[src/rtl/field_serializer.sv]
// Captures a frame of N entries (x/y/z fields each W bits) and streams it out one field per
// handshake, index-major then field, with a one-cycle frame_done pulse after the last word.
module field_serializer #(
    parameter int N = 2,
    parameter int W = 8
) (
    input  logic                                 clk,
    input  logic                                 rst,
    input  logic                                 in_valid,
    output logic                                 in_ready,
    input  logic [N*W-1:0]                       in_x,
    input  logic [N*W-1:0]                       in_y,
    input  logic [N*W-1:0]                       in_z,
    output logic                                 out_valid,
    input  logic                                 out_ready,
    output logic [W-1:0]                         out_data,
    output logic [((N > 1) ? $clog2(N) : 1)-1:0] out_index,
    output logic [1:0]                           out_field,
    output logic                                 out_last,
    output logic                                 frame_done
);

    localparam int IW = (N > 1) ? $clog2(N) : 1;

    typedef enum logic {StIdle, StSend} state_e;

    state_e        state_q, state_d;
    logic [IW-1:0] idx_q, idx_d;
    logic [1:0]    fld_q, fld_d;
    logic          done_q, done_d;
    logic          capture;
    logic          last_word;
    logic [W-1:0]  data_sel;

    logic [W-1:0] cap_x [N];
    logic [W-1:0] cap_y [N];
    logic [W-1:0] cap_z [N];

    assign last_word = (state_q == StSend) && (idx_q == IW'(N - 1)) && (fld_q == 2'd2);

    always_ff @(posedge clk or posedge rst) begin
        if (rst) begin
            state_q <= StIdle;
            idx_q   <= '0;
            fld_q   <= '0;
            done_q  <= 1'b0;
        end else begin
            state_q <= state_d;
            idx_q   <= idx_d;
            fld_q   <= fld_d;
            done_q  <= done_d;
        end
    end

    always_comb begin
        state_d = state_q;
        idx_d   = idx_q;
        fld_d   = fld_q;
        done_d  = 1'b0;
        capture = 1'b0;
        unique case (state_q)
            StIdle: begin
                if (in_valid) begin
                    capture = 1'b1;
                    idx_d   = '0;
                    fld_d   = '0;
                    state_d = StSend;
                end
            end
            StSend: begin
                if (out_ready) begin
                    if (last_word) begin
                        // Counters return to zero so the idle outputs read as (0,x).
                        state_d = StIdle;
                        idx_d   = '0;
                        fld_d   = '0;
                        done_d  = 1'b1;
                    end else if (fld_q == 2'd2) begin
                        fld_d = '0;
                        idx_d = idx_q + IW'(1);
                    end else begin
                        fld_d = fld_q + 2'd1;
                    end
                end
            end
        endcase
    end

    always_ff @(posedge clk or posedge rst) begin
        if (rst) begin
            for (int i = 0; i < N; i++) begin
                cap_x[i] <= '0;
                cap_y[i] <= '0;
                cap_z[i] <= '0;
            end
        end else if (capture) begin
            for (int i = 0; i < N; i++) begin
                cap_x[i] <= in_x[i*W +: W];
                cap_y[i] <= in_y[i*W +: W];
                cap_z[i] <= in_z[i*W +: W];
            end
        end
    end

    // Compare-based select keeps out-of-range indices (non power-of-two N) harmless.
    always_comb begin
        data_sel = '0;
        for (int i = 0; i < N; i++) begin
            if (idx_q == IW'(i)) begin
                case (fld_q)
                    2'd0:    data_sel = cap_x[i];
                    2'd1:    data_sel = cap_y[i];
                    2'd2:    data_sel = cap_z[i];
                    default: data_sel = '0;
                endcase
            end
        end
    end

    always_comb begin
        in_ready   = (state_q == StIdle);
        out_valid  = (state_q == StSend);
        out_data   = out_valid ? data_sel : '0;
        out_index  = idx_q;
        out_field  = fld_q;
        out_last   = last_word;
        frame_done = done_q;
    end

endmodule

[config.mk]
export PLATFORM = asap7
export DESIGN_NAME = field_serializer
export DESIGN_NICKNAME = d
export VERILOG_FILES = /design/src/rtl/field_serializer.sv
export SDC_FILE = /design/constraint.sdc
export NUM_CORES = 1
export LEC_CHECK = 0
export ABC_AREA = 0
export BUFFER_PORTS_ARGS = -buffer_cell BUFx2_ASAP7_75t_R
export CORE_UTILIZATION = 40
export CORNER = BC
export DETAILED_ROUTE_END_ITERATION = 10
export PLACE_DENSITY = 0.67
export SLEW_MARGIN = 20
export SYNTH_ARGS = -nofsm -noshare
export SYNTH_HDL_FRONTEND = slang
export SYNTH_SLANG_ARGS = --single-unit
[constraint.sdc]
# times in ps, capacitances in fF
create_clock -name clk -period 180 [get_ports clk]
set_input_delay 18 -clock clk [delete_from_list [all_inputs] [get_ports clk]]
set_output_delay 18 -clock clk [all_outputs]
set_load 0.5 [all_outputs]
==> out/metrics.cfg, run 1 <==
[synthesis]
ys_warn_count = 1
avgSynthCellArea_sq_um = 0.1521
synthAdderAreaFrac_pct = 0
synth-compound-area-share_pct = 25.30
syn_inst = 263
synth_comb_area_leader = compound AO/OA/AOI/OAI gates
ys_ff_latch = 53
ys_seq_area_share_pct = 50.24
synth_simple_gate_area_share_pct = 18.48
synthXorXnorAreaFrac_pct = 0
ys_types = 26
synth_area_sq_um = 39.99

[sta]
fin_crit_ps = 227.5
setup_viol = 8
fin_ws_ps = -47.46
post-route-period-util_pct = 126.4
max_freq_mhz = 4396
final_hold_viol_count = 0
slew_viol_final = 0
rsz0062_at_grt = true
max_slew_margin_pct = 61.42
final.setup.tns_ps = -358.7
worst_pin_slew_ps = 123.5
fin_skew_ps = 5.700

[cells_and_area]
finalNetCount = 541
final_core_util_pct = 60.05
final_cell_mix = 166 x BUFx2, 53 x DFFASRHQNx1, 53 x TIEHIx1
fillers = 547
fin_area_sq_um = 58.00
diodes = 0
drive_gt1_share_pct = 55.71
syn2layout_area_growth_pct = 45.02
layout_commonest_cell = BUFx2

[routing]
drt_iter0_drc = 166
viasPerCell = 5.877
m4WireLength_um = 81
drtAntennaViolNets = 0
wl_per_cell_um = 1.580
vias = 3303
wl_m2_um = 351
m3_length_um = 424
finalWirelength_um = 888
remaining_drc_errors = 0
drtPass1Iterations = 4

[min_path]
hold_class = in -> async

[power_and_ir_drop]
power_density_nw_per_um2 = 45460
ir_worst_vdd_mv = 14.86
p_leak_uw = 0.03064

[grt]
use_m4_pct = 2.308
first_global_vias = 3130
grt_first_pass_wirelength_um = 1459
grt_max_degree = 54
grt_usage_pct = 7.567
gr-total-overflow = 0
grt-busiest-layer = M2
grt_util_m2_pct = 18.34
gr-usage-m3_pct = 14.32

[outcome]
outcome = finished with violations
violations = negative setup slack

[critical_path]
path_cells = BUFx3, BUFx6f, OR2x2, OAI21x1, AO221x1, OA211x2, BUFx3
critPathCaptureType = primary output
cp_slowest_cell = DFFASRHQNx1
start_kind = flop
cp_num_buf_inv = 3
worstPathArrival_ps = 209
path_max_fanout = 8
crit_family = compound AO/OA/AOI/OAI gates
timing_worst_setup_path_type = reg -> out
cpMostUsedCell = BUFx3
cp_slowest_stage_delay_ps = 52
worstPathRequired_ps = 162

[placement]
place_ws_ps = 5.130
gp_congestion = 0.5686
dpl_cell_area_sq_um = 49.08
dp_hpwl_um = 627.4
port_buffers = 66

[run]
max_cap_violations = 0

[die]
dieArea_sq_um = 144.0
die_w_um = 12.00
row_count = 36
core_area_sq_um = 96.58
dieHeight_um = 12.00
ios = 67
initial_utilization_pct = 41.41

[clocking]
clockRootBuffer = BUFx2
clk_path_buf_depth = 2
clk_pin_slew_ps = 33
clk_latency_ps = 43
cts_tree = done
htreeDepth = 2
clock-sinks = 53
cts_buffers = 5

[cell usage after synthesis]
library cell,number,area [sq um]
BUFx6f,1,0.1458
AND4x1,1,0.1021
OAI22x1,3,0.4374
BUFx2,9,0.6561
OR3x1,4,0.3499
AO32x1,1,0.1166
AND2x2,8,0.6998
AO221x1,9,1.312
INVx2,1,0.05832
NOR2x1,2,0.1750
BUFx3,7,0.6124
NAND2x1,51,4.461
NAND2x2,1,0.1458
TIEHIx1,1,0.04374
INVx1,13,0.5686
AND3x1,5,0.4374
OA211x2,8,0.9331
OA21x2,48,4.899
AND2x4,1,0.1458
OR2x2,10,0.8748
AO21x1,9,0.7873
DFFASRHQNx1,53,20.09
OAI21x1,13,1.516
BUFx4f,2,0.2333
AOI21x1,1,0.1166
INVx3,1,0.07290
[power breakdown]
group,total (uW),switching [uW],internal (uW)
sequential,966,183,783
combinational,1410,557,853
clock,259,138,121
total,2640,879,1760
[registers in the layout, summed over array words and instances, names as in the netlist]
| register | cells |
|---|---|
| cap_x | 16 |
| cap_y | 16 |
| cap_z | 16 |
| frame_done | 1 |
| out_field | 2 |
| out_index | 1 |
| out_valid | 1 |
[what timing repair did]
action	CTS	global route
cloned	0	1
hold endpoints to repair	51	1
pin swaps	3	2
setup endpoints to repair	10	20
hold buffers	99	1
resized for setup	7	7
setup buffers	2	3
[cells by family (layout without fill, tap and decap cells)]
logic type             after synthesis  after routing
AO/OA/AOI/OAI                       92             92
AND/OR/NAND/NOR                     83             83
flip-flops                          53             53
buffers and inverters               34            209
other                                1             53
[path summary, 6_finish.rpt]
path / from / end / slack [ps] / cells after the start
max in group asynchronous: rst / out_field[1] / 143 / 3
min in group clk: in_x[4] / cap_x[12] / 10 / 4
hold reg to reg: cap_z[7] / cap_z[7] / 49 / 2
setup reg to reg: out_valid / cap_y[0] / 2 / 6
hold / removal: rst / cap_y[2] / 3 / 3
setup / recovery: out_field[0] / out_data[7] / -47 / 7
[worst min-delay path, cell delays in order]
cell,delay (ps)
BUFx2,10
INVx1,5
BUFx3,43
[area by class of cell]
class                      instances  area, sq um  share of cell area (%)
timing repair buffer             186        14.32                   24.69
clock buffer                       8       0.9040                   1.559
inverter                          15       0.6998                   1.207
tap                               72        2.100                   3.620
sequential                        53        20.09                   34.64
tie                               53        2.318                   3.997
multi-input combinational        175        17.57                   30.29
[routing by layer]
metal | vias up | part of all wire, %
M4 | 33 | 9.1
M7 | - | 0
M6 | 0 | 0
M5 | 0 | 3.4
M3 | 192 | 48
M2 | 1792 | 40
M1 | 1286 | -
[metrics by stage]
step | cells | total power (uW) | hold WS, ps
after global placement | 449 | 2265 | 34.38
after global routing | 562 | 2722 | 7.496
after detailed placement | 449 | 2270 | 34.41
after CTS | 557 | 2596 | 0.01181
final | 562 | 2637 | 2.848
after floorplan | 315 | 1997 | 19.13
(Power assumes the default switching activity.)
==> inputs of run 2 (changes only) <==
--- a/config.mk
+++ b/config.mk
@@ -7,10 +7,12 @@
 export LEC_CHECK = 0
 export ABC_AREA = 0
 export BUFFER_PORTS_ARGS = -buffer_cell BUFx2_ASAP7_75t_R
-export CORE_UTILIZATION = 40
+export CELL_PAD_IN_SITES_DETAIL_PLACEMENT = 0
+export CELL_PAD_IN_SITES_GLOBAL_PLACEMENT = 2
+export CORE_UTILIZATION = 37
 export CORNER = BC
 export DETAILED_ROUTE_END_ITERATION = 10
-export PLACE_DENSITY = 0.67
+export PLACE_DENSITY = 0.86
 export SLEW_MARGIN = 20
 export SYNTH_ARGS = -nofsm -noshare
 export SYNTH_HDL_FRONTEND = slang
==> run 2 against run 1 <==
Against the previous run:
- the run ends with negative hold slack, negative setup slack unresolved
- global-route usage decreased by 0.46 points
- fmax is 0.36% higher
- clock skew fell by 1.5 ps
- count of clock-buffer cells in the layout fell by 2
- combinational power is 4% lower
- non-clock buffer count shrank 7
==> out/metrics.cfg, run 2 (synthesis results as in run 1) <==
[cells_and_area]
drive_gt1_share_pct = 55.07  ; was 55.71%
syn2layout_area_growth_pct = 42.58  ; was 45.02%
fillers = 594  ; was 547
diodes = 0  ; unchanged
largest_registers = cap_x (16), cap_y (16), cap_z (16)  ; unchanged
final_cell_mix = 166 x BUFx2, 53 x DFFASRHQNx1, 53 x TIEHIx1  ; unchanged
multiInputGateArea_sq_um = 17.51  ; was 17.57 sq um
finalNetCount = 534  ; was 541
layout_commonest_cell = BUFx2  ; unchanged
seq_area_sq_um = 20.09  ; unchanged

[sta]
post-route-period-util_pct = 125.9  ; was 126.4%
fin_ws_ps = -46.65  ; was -47.46 ps
final.setup.tns_ps = -356.3  ; was -358.7 ps
max_freq_mhz = 4412  ; was 4396 MHz
rsz0062_at_grt = true  ; unchanged
final_hold_viol_count = 2  ; was 0
max_slew_margin_pct = 55.65  ; was 61.42%
slew_viol_final = 0  ; unchanged
worst_pin_slew_ps = 141.9  ; was 123.5 ps
fin_skew_ps = 4.161  ; was 5.700 ps
hold_ws_ps = -3.305  ; was 2.848 ps
setup_viol = 9  ; was 8
fin_crit_ps = 226.7  ; was 227.5 ps

[critical_path]
cp_slowest_stage_delay_ps = 57  ; was 52 ps
worstPathArrival_ps = 209  ; about the same
path_cells = BUFx6f, OR2x2, OAI21x1, AO221x1, OA211x2, BUFx2  ; was BUFx3, BUFx6f, OR2x2, OAI21x1, AO221x1, OA211x2, BUFx3
reg2reg_depth = 4  ; was 6
cp_slowest_cell = DFFASRHQNx1  ; unchanged
start_kind = flop  ; unchanged
path_max_fanout = 13  ; was 8
timing_worst_setup_path_type = reg -> out  ; unchanged
critPathCaptureType = primary output  ; unchanged
worstPathRequired_ps = 162  ; about the same

[die]
core_area_sq_um = 106.4  ; was 96.58 sq um
row_count = 38  ; was 36
ios = 67  ; unchanged
initial_utilization_pct = 37.60  ; was 41.41%
dieArea_sq_um = 153.7  ; was 144.0 sq um
die_w_um = 12.40  ; was 12.00 um
dieHeight_um = 12.40  ; was 12.00 um

[clocking]
clk_pin_slew_ps = 35  ; was 33 ps
clk_path_buf_depth = 2  ; unchanged
clock-sinks = 53  ; unchanged
clk_latency_ps = 43  ; about the same
cts_buffers = 5  ; unchanged
htreeDepth = 2  ; unchanged
cts_tree = done  ; unchanged
clockRootBuffer = BUFx2  ; unchanged

[grt]
use_m4_pct = 2.053  ; was 2.308%
gr-total-overflow = 0  ; unchanged
grt_usage_pct = 7.108  ; was 7.567%
first_global_vias = 3154  ; was 3,130
grt_first_pass_wirelength_um = 1411  ; was 1459 um
grt_util_m2_pct = 15.51  ; was 18.34%
grt_max_degree = 54  ; unchanged
gr-usage-m3_pct = 14.80  ; was 14.32%
grt-busiest-layer = M2  ; unchanged

[power_and_ir_drop]
p_leak_uw = 0.02957  ; was 0.03064 uW
power_density_nw_per_um2 = 43900  ; was 45,460 nW/um^2
ir_worst_vdd_mv = 13.13  ; was 14.86 mV

[placement]
place_ws_ps = 5.032  ; was 5.130 ps
port_buffers = 66  ; unchanged
dp_hpwl_um = 607.8  ; was 627.4 um
gp_congestion = 0.5440  ; was 0.5686

[routing]
drtPass1Iterations = 4  ; unchanged
vias = 3231  ; was 3,303
finalWirelength_um = 864  ; was 888 um
drt_iter0_drc = 80  ; was 166
wl_per_cell_um = 1.546  ; was 1.580 um
remaining_drc_errors = 0  ; unchanged
drtAntennaViolNets = 0  ; unchanged
viasPerCell = 5.780  ; was 5.877

[outcome]
violations = negative hold slack, negative setup slack  ; was negative setup slack
outcome = finished with violations  ; unchanged

[run]
max_cap_violations = 0  ; unchanged

[min_path]
hold_class = in -> async  ; unchanged

-- run 2: cell count changes in the layout (fill, tap and decap cells not counted), sizes merged --
cell	delta
BUF	-9
INV	+2
-- run 2: report_power, final --
group	internal (uW)	leakage, uW	switching (uW)
clock	53.7	0.000391	145
sequential	783	0.00662	175
combinational	807	0.0226	539
total	1640	0.0296	859
-- run 2: timing repair --
action                                  in CTS  in global routing
setup buffers                                0                  1
gates resized for setup                      4                  3
pin swaps                                    0                  1
endpoints found under the hold margin       51                  1
hold buffers                                99                  1
endpoints found under the setup margin       9                 10
-- run 2: critical path: cells and delay by family (launching register included) --
family,cells,cell delay [ps]
DFF,1,57
and+or+nand+nor,1,17
buffers and inverters,2,36
AOI/OAI and AO/OA,3,54
-- run 2: path summary, 6_finish.rpt --
kind	from	slack (ps)	end
worst max-delay path	out_field[0]	-47	out_data[4]
worst min-delay path	rst	-3	cap_x[1]
worst max register to register	out_valid	6	cap_z[13]
worst min register to register	cap_y[3]	49	cap_y[3]
max in group asynchronous	rst	140	cap_z[12]
min in group clk	in_y[12]	8	cap_y[4]
-- run 2: area by class of cell --
| cell class | instances | share of cell area (%) |
|---|---|---|
| Multi-Input combinational cell | 175 | 30.71 |
| Timing Repair Buffer | 179 | 23.78 |
| Clock inverter | 2 | 0.3068 |
| Sequential cell | 53 | 35.23 |
| Tap cell | 76 | 3.886 |
| Tie cell | 53 | 4.065 |
| Clock buffer | 6 | 0.7671 |
| Inverter | 15 | 1.253 |
-- run 2: layer usage --
metal | routed length [um] | up-vias
M7 | 0 | -
M6 | 0 | 0
M5 | 38 | 0
M4 | 66 | 46
M3 | 426 | 149
M2 | 332 | 1764
M1 | - | 1272
-- run 2: metrics by stage --
stage	area (sq um)	std cells	utilization [%]	hold WS [ps]	power, uW
3_5_place_dp	48.93	450	46.00	34.44	2254
5_1_grt	57.02	559	53.60	3.859	2603
6_report	57.02	559	53.60	-3.305	2504
4_1_cts	56.82	557	53.41	0.8483	2505
2_1_floorplan	42.27	315	-	19.13	1997
3_3_place_gp	48.93	450	46.00	34.41	2247
==> inputs of run 3 (changes only) <==
--- a/config.mk
+++ b/config.mk
@@ -9,10 +9,10 @@
 export BUFFER_PORTS_ARGS = -buffer_cell BUFx2_ASAP7_75t_R
 export CELL_PAD_IN_SITES_DETAIL_PLACEMENT = 0
 export CELL_PAD_IN_SITES_GLOBAL_PLACEMENT = 2
-export CORE_UTILIZATION = 37
+export CORE_UTILIZATION = 33
 export CORNER = BC
 export DETAILED_ROUTE_END_ITERATION = 10
-export PLACE_DENSITY = 0.86
+export PLACE_DENSITY = 0.81
 export SLEW_MARGIN = 20
 export SYNTH_ARGS = -nofsm -noshare
 export SYNTH_HDL_FRONTEND = slang
==> constraint.sdc (replaced) <==
# times in ps, capacitances in fF
create_clock -name clk -period 205 [get_ports clk]
set_input_delay 20.5 -clock clk [delete_from_list [all_inputs] [get_ports clk]]
set_output_delay 20.5 -clock clk [all_outputs]
set_load 0.5 [all_outputs]
==> run 3 against run 2 <==
Against the previous run:
- the run ends with negative setup slack unresolved
- count of clock-buffer cells in the layout is 2 higher
- utilization decreased by 5.3 points
- final area is 0.36% higher
- critical path type unchanged
- critical endpoint is now out_data[7]
- highest routed layer unchanged
==> out/metrics.cfg, run 3 (synthesis results as in run 1) <==
[outcome]
outcome = finished with violations  ; unchanged
violations = negative setup slack  ; was negative hold slack, negative setup slack

[cells_and_area]
drive_gt1_share_pct = 54.39  ; was 55.07%
seq_area_sq_um = 20.09  ; unchanged
syn2layout_area_growth_pct = 43.09  ; was 42.58%
finalNetCount = 529  ; was 534
largest_registers = cap_x (16), cap_y (16), cap_z (16)  ; unchanged
instances_no_fill = 558  ; was 559
final_cell_mix = 157 x BUFx2, 53 x DFFASRHQNx1, 53 x TIEHIx1  ; was 166 x BUFx2, 53 x DFFASRHQNx1, 53 x TIEHIx1
layout_commonest_cell = BUFx2  ; unchanged
diodes = 0  ; unchanged
fillers = 631  ; was 594
multiInputGateArea_sq_um = 17.51  ; unchanged

[critical_path]
critPathCaptureType = primary output  ; unchanged
timing_worst_setup_path_type = reg -> out  ; unchanged
rr_startpoint = out_valid  ; unchanged
worstPathRequired_ps = 185  ; was 162 ps
rrSetupSlack_ps = 36  ; was 6 ps
reg2reg_depth = 5  ; was 4
worstPathArrival_ps = 203  ; was 209 ps
timing.rr.end = cap_y[2]  ; was cap_z[13]
start_kind = flop  ; unchanged
path_max_fanout = 14  ; was 13

[die]
row_count = 40  ; was 38
dieHeight_um = 13.01  ; was 12.40 um
dieArea_sq_um = 169.2  ; was 153.7 sq um
die_w_um = 13.01  ; was 12.40 um
initial_utilization_pct = 33.78  ; was 37.60%
ios = 67  ; unchanged
core_area_sq_um = 118.4  ; was 106.4 sq um

[min_path]
worstHoldStart = in_z[8]
hold_class = in -> reg  ; was in -> async
holdPathStages = 3
hold_end = cap_z[0]

[grt]
gr-total-overflow = 0  ; unchanged
grt_max_degree = 54  ; unchanged
first_global_vias = 3030  ; was 3,154
grt_usage_pct = 6.734  ; was 7.108%
grt_first_pass_wirelength_um = 1436  ; was 1411 um

[sta]
hold_ws_ps = 1.304  ; was -3.305 ps
fin_skew_ps = 3.013  ; was 4.161 ps
max_freq_mhz = 4479
fin_crit_ps = 223.2
post-route-period-util_pct = 108.9
slew_viol_final = 0  ; unchanged
setup_viol = 8  ; was 9
worst_pin_slew_ps = 123.4  ; was 141.9 ps
final_hold_viol_count = 0  ; was 2
max_slew_margin_pct = 61.43  ; was 55.65%
rsz0062_at_grt = true  ; unchanged
fin_ws_ps = -18.25  ; was -46.65 ps

[power_and_ir_drop]
power_density_nw_per_um2 = 39760  ; was 43,900 nW/um^2
p_leak_uw = 0.02982  ; was 0.02957 uW
power.total_uw = 2275  ; was 2504 uW
ir_worst_vdd_mv = 11.22  ; was 13.13 mV

[routing]
drt_iter0_drc = 134  ; was 80
drtAntennaViolNets = 0  ; unchanged
vias = 3156  ; was 3,231
remaining_drc_errors = 0  ; unchanged
drtPass1Iterations = 4  ; unchanged
viasPerCell = 5.656  ; was 5.780
finalWirelength_um = 898  ; was 864 um
wl_per_cell_um = 1.609  ; was 1.546 um

[placement]
dp_hpwl_um = 620.4  ; was 607.8 um
gp_congestion = 0.5423  ; was 0.5440
dp.cells = 452  ; was 450
port_buffers = 66  ; unchanged

[clocking]
clockRootBuffer = BUFx4  ; was BUFx2
cts_buffers = 5  ; unchanged
post_cts.repair.setup_buffers = 0  ; unchanged
clk_latency_ps = 44  ; was 43 ps
clk_pin_slew_ps = 21  ; was 35 ps
clk_path_buf_depth = 2  ; unchanged
htreeDepth = 2  ; unchanged
clock-sinks = 53  ; unchanged
cts_tree = done  ; unchanged

[run]
max_cap_violations = 0  ; unchanged

==> run 3: cell count changes in the layout (fill, tap and decap cells not counted) <==
cell	change
INVx6	+1
INVx4	+1
BUFx12	+2
BUFx4	+5
BUFx3	-2
INVx2	-1
INVx3	-2
BUFx2	-9
INVx1	+1
INVx5	-1
==> run 3: area by class of cell <==
| class | count | area share (%) |
|---|---|---|
| timing repair inverter | 1 | 0.1529 |
| clock buffer | 8 | 1.834 |
| tie | 53 | 4.051 |
| inverter | 15 | 1.299 |
| tap | 80 | 4.076 |
| sequential | 53 | 35.11 |
| multi-input combinational | 175 | 30.60 |
| timing repair buffer | 173 | 22.88 |
==> run 3: per-layer routing <==
layer	global-route usage, %	wire length, um	part of all wire (%)
M2	16.17	376	42
M3	12.82	430	48
M4	2.082	58	6.5
M5	2.076	32	3.6
M6	0	0	0
M7	0	0	0
==> run 3: where the power goes <==
part	switching [uW]	internal, uW	leakage (uW)
clock network	121	131	0.000881
registers	154	688	0.00662
logic	481	702	0.0223
==> run 3: timing repair <==
action                                  in CTS  in global routing
endpoints found under the hold margin       50                 17
cloned                                       1                  0
hold buffers                                80                 17
pin swaps                                    6                  1
endpoints found under the setup margin       8                  8
gates resized for setup                     14                  0
==> run 3: how the worst max path moves through the flow <==
| stage | start | to | slack [ps] | cells after the start |
|---|---|---|---|---|
| after floorplan | out_field[0] | out_data[5] | 46 | 5 |
| after global placement | out_field[0] | out_data[7] | 25 | 6 |
| after detailed placement | out_field[0] | out_data[7] | 23 | 6 |
| after global routing | out_field[0] | out_data[7] | -26 | 6 |
| final | out_field[0] | out_data[7] | -18 | 6 |
| after CTS | out_field[0] | out_data[7] | -18 | 6 |
==> run 3: worst max-delay path, cell delays in order, from the launching register on <==
cell         delay (ps)
DFFASRHQNx1          50
BUFx6f               21
OR2x2                17
OAI21x1               7
AO221x1              21
OA211x2              26
BUFx2                14
==> run 3: per-stage QoR <==
step / utilization, % / instance area (sq um) / setup slack [ps] / setup TNS (ps)
after floorplan: - / 42.27 / 46.17 / 0
after global placement: 41.18 / 48.76 / 24.81 / 0
after detailed placement: 41.18 / 48.76 / 22.80 / 0
after CTS: 47.29 / 55.99 / -18.41 / -115.4
after global routing: 48.34 / 57.23 / -25.69 / -172.9
final: 48.34 / 57.23 / -18.25 / -109.3
